--- config.mk ---
export PLATFORM = asap7
export DESIGN_NAME = gf_inv_div_seq
export DESIGN_NICKNAME = d
export VERILOG_FILES = /design/src/rtl/gf_inv_div_seq.sv
export SDC_FILE = /design/constraint.sdc
export NUM_CORES = 1
export LEC_CHECK = 0
export ABC_AREA = 1
export BUFFER_PORTS_ARGS = -buffer_cell BUFx2_ASAP7_75t_R
export CAP_MARGIN = 20
export CORE_ASPECT_RATIO = 0.8
export CORE_MARGIN = 1.2
export CORE_UTILIZATION = 55
export CORNER = TC
export DETAILED_ROUTE_END_ITERATION = 8
export GPL_TIMING_DRIVEN = 0
export PLACE_DENSITY_LB_ADDON = 0.05
export SLEW_MARGIN = 10
export SYNTH_ARGS = -nofsm -noshare
export SYNTH_HDL_FRONTEND = slang
export SYNTH_SLANG_ARGS = --single-unit
--- constraint.sdc ---
# times in ps, capacitances in fF
create_clock -name clk -period 530 [get_ports clk]
set_clock_uncertainty 20 [all_clocks]
set_input_delay 26.5 -clock clk [delete_from_list [all_inputs] [get_ports clk]]
set_output_delay 26.5 -clock clk [all_outputs]
set_load 10 [all_outputs]
--- src/rtl/gf_inv_div_seq.sv ---
`default_nettype none
// ============================================================================
//  Module   : gf_inv_div_seq
//  Purpose  : Sequential GF(2^M) inverter / divider (polynomial basis).
//             Computes den^(2^M-2) with one multiply and one square per
//             cycle; an optional extra multiply by num yields num/den.
//  Revision : 1.0  initial release
//
//  Ports
//    clk        rising-edge clock
//    rst_n      asynchronous active-low reset
//    in_valid   request valid
//    in_ready   block can accept a request (state-decoded, IDLE only)
//    in_div     0: den^-1, 1: num*den^-1
//    in_num     numerator (ignored when in_div=0)
//    in_den     denominator / operand to invert
//    out_valid  result valid (held until out_ready)
//    out_ready  consumer accepts result
//    out_data   result, polynomial basis (0 when den was 0)
//    out_zero   den was 0, inverse undefined
// ============================================================================
module gf_inv_div_seq #(
  parameter int             M    = 13,
  parameter logic [M-1:0]   POLY = M'(16'h001B)
) (
  input  logic         clk,
  input  logic         rst_n,
  input  logic         in_valid,
  output logic         in_ready,
  input  logic         in_div,
  input  logic [M-1:0] in_num,
  input  logic [M-1:0] in_den,
  output logic         out_valid,
  input  logic         out_ready,
  output logic [M-1:0] out_data,
  output logic         out_zero
);

  localparam int CW = $clog2(M);

  typedef enum logic [1:0] {
    S_IDLE = 2'd0,
    S_CALC = 2'd1,
    S_MUL  = 2'd2,
    S_DONE = 2'd3
  } state_t;

  state_t         state_q, state_d;
  logic [M-1:0]   acc_q, acc_d;
  logic [M-1:0]   sq_q, sq_d;
  logic [M-1:0]   num_q, num_d;
  logic           div_q, div_d;
  logic           zero_q, zero_d;
  logic [CW-1:0]  cnt_q, cnt_d;

  logic [M-1:0]   sq_in, sq_out;
  logic [M-1:0]   mul_b, prod;

  // Shift-and-add multiply, MSB of b first; each step doubles the partial
  // result (reducing x^M back through POLY) and then adds a if the bit is set.
  function automatic logic [M-1:0] gf_mul(input logic [M-1:0] a,
                                           input logic [M-1:0] b);
    logic [M-1:0] r;
    r = '0;
    for (int i = M - 1; i >= 0; i--) begin
      r = {r[M-2:0], 1'b0} ^ (r[M-1] ? POLY : '0);
      if (b[i]) r = r ^ a;
    end
    return r;
  endfunction

  // Squaring in GF(2^M) is linear: spread the bits to even positions,
  // then fold the upper M-1 terms down from the top.
  function automatic logic [M-1:0] gf_sq(input logic [M-1:0] a);
    logic [2*M-2:0] s;
    s = '0;
    for (int i = 0; i < M; i++) s[2*i] = a[i];
    for (int k = 2*M - 2; k >= M; k--) begin
      if (s[k]) begin
        s[k] = 1'b0;
        s[k-M +: M] = s[k-M +: M] ^ POLY;
      end
    end
    return s[M-1:0];
  endfunction

  // One squarer and one multiplier are shared across states: the squarer
  // seeds den^2 on accept, and the multiplier takes num in the final step.
  assign sq_in  = (state_q == S_IDLE) ? in_den : sq_q;
  assign sq_out = gf_sq(sq_in);
  assign mul_b  = (state_q == S_MUL) ? num_q : sq_q;
  assign prod   = gf_mul(acc_q, mul_b);

  always_ff @(posedge clk or negedge rst_n) begin
    if (!rst_n) begin
      state_q <= S_IDLE;
      acc_q   <= '0;
      sq_q    <= '0;
      num_q   <= '0;
      div_q   <= 1'b0;
      zero_q  <= 1'b0;
      cnt_q   <= '0;
    end else begin
      state_q <= state_d;
      acc_q   <= acc_d;
      sq_q    <= sq_d;
      num_q   <= num_d;
      div_q   <= div_d;
      zero_q  <= zero_d;
      cnt_q   <= cnt_d;
    end
  end

  always_comb begin
    state_d = state_q;
    acc_d   = acc_q;
    sq_d    = sq_q;
    num_d   = num_q;
    div_d   = div_q;
    zero_d  = zero_q;
    cnt_d   = cnt_q;
    case (state_q)
      S_IDLE: begin
        if (in_valid) begin
          acc_d   = M'(1);
          sq_d    = sq_out;
          num_d   = in_num;
          div_d   = in_div;
          zero_d  = (in_den == '0);
          cnt_d   = CW'(M - 2);
          state_d = S_CALC;
        end
      end
      S_CALC: begin
        acc_d = prod;
        sq_d  = sq_out;
        if (cnt_q == '0) begin
          state_d = div_q ? S_MUL : S_DONE;
        end else begin
          cnt_d = cnt_q - CW'(1);
        end
      end
      S_MUL: begin
        acc_d   = prod;
        state_d = S_DONE;
      end
      S_DONE: begin
        if (out_ready) state_d = S_IDLE;
      end
      default: state_d = S_IDLE;
    endcase
  end

  // All outputs decode from registered state only.
  assign in_ready  = (state_q == S_IDLE);
  assign out_valid = (state_q == S_DONE);
  assign out_zero  = (state_q == S_DONE) && zero_q;
  assign out_data  = ((state_q == S_DONE) && !zero_q) ? acc_q : '0;

endmodule
`default_nettype wire

==> results.yml <==
critical_path:
  r2r-end: "acc_q[5]$_DFFE_PN0P_"
  cp.depth: 16
  worst_ep_required_time_ps: 552
  cp_slowest_cell: "DFFASRHQNx1"
  critical_path.top_delay_family: "XOR/XNOR gates"
  critPathKind: "flop to flop"
  setup.worst_path.start_class: "flop"
  worstRegToRegCells: 16
  ff2ff_setup_slack_ps: 10
  slowest_delay_ps: 65
  worst_ep_arrival_time_ps: 542
  r2r-start: "state_q[0]$_DFFE_PN0P_"
  startpoint: "state_q[0]$_DFFE_PN0P_"
  crit_top_cell: "XOR2x2"
  path_cells: "BUFx6f > INVx3 > BUFx12f > NOR3x1 > OR2x2 > BUFx3 > NAND2x1 > XOR2x2 > XOR2x2 > XOR2x2 > XOR2x2 > XNOR2x2 > OAI21x1 > NAND2x1 > AND2x2 > OAI21x1"
  path_max_fanout: 10
  end_kind: "flop"
  cp_num_buf_inv: 4
  cp-endpoint: "acc_q[5]$_DFFE_PN0P_"
layout:
  nets: 1019
  design_area_sq_um: 118
  fill_cells: 1050
  layout-drive-gt1-share: 0.398
  final_util: 0.633
  synthToLayoutAreaGrowth_pct: 12.8
  diodes: 0
floorplan:
  die_y_um: 14.7
  die_area_sq_um: 262
  die_w_um: 17.8
  design.core.area_sq_um: 186
  io_pins: 47
  rows: 45
  initial_core_util: 0.561
routing:
  wl_per_cell_um: 2.21
  viasPerCell: 6.92
  wirelength_mm: 2.39
  vias: 7462
  drt_first_pass_iters: 3
  ant_nets: 0
  drcViolationCount: 0
  first_iter_violations: 96
timing:
  rsz0062_at_grt: "no"
  report.final.slew_viol_count: 0
  worst_slew_pin_slew_ps: 220
  whs_ps: -0.762
  relSlewSlack: 0.312
  period_share: 0.981
  fmax_ghz: 1.92
  min_period_ps: 520
  setup_viol: 0
  hold_viol_final: 1
synth:
  ys_ff_latch: 47
  ys_warn_count: 1
  synth_ff_type: "DFFASRHQNx1"
  syn_avg_cell_area_sq_um: 0.126
  synthDistinctLibCells: 37
  synth_area_sq_um: 105
  async_flop_share: 1.00
  ys_seq_area_frac: 0.170
  synth_area_leaders: "XOR2x2, DFFASRHQNx1, NAND2x1"
  syn_inst: 831
  synth_top_area_frac: 0.219
  synth_largest_area_cell: "XOR2x2"
placed_design:
  hpwl_mm: 1.87
  port_buffers: 46
  place_congestion: 0.581
  place_area_sq_um: 113
cts:
  clockBufferDepth: 2
  cts_tree: "done"
  numCtsBuffers: 5
  path_clk_slew_ps: 31
  clock-sinks: 47
  clock_latency_ps: 61
  root_buffer: "BUFx4"
  h-tree-depth: 2
global_route:
  overflow: 0
  grt_first_pass_wirelength_mm: 3.66
  grt_max_degree: 48
  groute.usage.overall: 0.111
  grt_pass1_vias: 7031
run:
  maxCapViolCount: 0
hold_path:
  hold_class: "input pin to async pin"
outcome:
  status: "complete, but fails checks"
  violations: "negative hold slack"
## final cells by class
class,instances,area [sq um],area share
multi-input cells,686,80.8,0.685
flip-flops and latches,47,17.8,0.151
repair buffers,104,7.76,0.0658
plain buffers,39,3.48,0.0295
inverters,58,2.62,0.0223
well taps,90,2.62,0.0223
tie cells,47,2.06,0.0174
clock buffers,6,0.583,0.00495
clock inverters,2,0.146,0.00124
## cell usage after synthesis, types with 5 or more instances
| library cell | n |
|---|---|
| NAND2x2 | 5 |
| DFFASRHQNx1 | 47 |
| INVx1 | 56 |
| OAI21x1 | 67 |
| NAND2x1 | 128 |
| NOR2x2 | 8 |
| AO21x1 | 50 |
| NOR3x1 | 8 |
| BUFx2 | 30 |
| AOI21x1 | 34 |
| OA21x2 | 6 |
| NAND3x1 | 7 |
| NOR2x1 | 126 |
| XOR2x1 | 14 |
| AND2x2 | 24 |
| XNOR2x2 | 38 |
| XOR2x2 | 143 |
| OR2x2 | 6 |
## metal layers
layer | wire, um | vias up | GRT usage | share of wire
M6 | 0 | 0 | 0 | 0
M7 | 0 | - | 0 | 0
M2 | 979 | 4188 | 0.270 | 0.41
M5 | 41 | 0 | 0.0140 | 0.017
M4 | 210 | 51 | 0.0233 | 0.088
M1 | - | 2840 | - | -
M3 | 1160 | 383 | 0.225 | 0.48
## worst register-to-register path, stage by stage, from the launching register on
cell	delay, ps
DFFASRHQNx1	65
BUFx6f	28
INVx3	14
BUFx12f	23
NOR3x1	25
OR2x2	30
BUFx3	31
NAND2x1	20
XOR2x2	30
XOR2x2	35
XOR2x2	28
XOR2x2	47
XNOR2x2	45
OAI21x1	9
NAND2x1	17
AND2x2	26
OAI21x1	12
## repair_timing
item,4_1_cts,5_1_grt
setup buffers,8,0
gates resized for setup,1,5
hold endpoints to repair,65,0
hold buffers,50,0
endpoints found under the setup margin,3,6
pin swaps,2,2
## cells in the final DEF, fill, tap and decap left out, drive strengths merged
master	count
XOR2	157
BUF	149
NOR2	134
NAND2	133
OAI21	67
INV	60
AO21	51
DFFASRHQN	47
TIEHI	47
XNOR2	40
AOI21	34
AND2	24
NOR3	10
NAND3	8
OA21	6
OR2	6
AO22	6
AND3	4
OR5	2
AOI22	1
OAI22	1
OR4	1
OR3	1
## state kept, by name, indices dropped and copies added, names as in the netlist
name	cells
div_q	1
acc_q	13
state_q	2
zero_q	1
num_q	13
sq_q	13
cnt_q	4
## worst min path at each step
| stage | startpoint | to | slack [ps] | cells after the start |
|---|---|---|---|---|
| after floorplan | rst_n | acc_q[0]$_DFFE_PN0P_ | -15 | 0 |
| after global placement | in_num[1] | num_q[1]$_DFFE_PN0P_ | 31 | 2 |
| final | rst_n | sq_q[0]$_DFFE_PN0P_ | -0.8 | 2 |
| after global routing | rst_n | sq_q[0]$_DFFE_PN0P_ | 2 | 2 |
| after CTS | in_den[5] | zero_q$_DFFE_PN0P_ | 1 | 5 |
| after detailed placement | in_num[1] | num_q[1]$_DFFE_PN0P_ | 32 | 2 |
## cell families (layout without fill, tap and decap cells)
kind of cell,after synthesis,in the layout,synth area share
xor gates and xnor gates,197,197,0.304
other,1,47,0.000418
AOI/OAI and AO/OA,166,166,0.172
DFF,47,47,0.170
buffers and inverters,97,209,0.0582
and+or+nand+nor,323,323,0.295
## per-stage QoR
step,setup TNS (ps),setup WS (ps),hold slack [ps],cells
after floorplan,0,42.7,-14.7,877
after global placement,-0.955,-0.955,31.0,1013
after detailed placement,-6.82,-5.55,31.5,1013
after CTS,0,0.719,1.14,1079
after global routing,0,0.293,1.92,1079
final,0,10.1,-0.762,1079
Power is left out: the tool's default activity adds up to more than one toggle a clock period on the data nets, which glitch-free logic cannot reach.
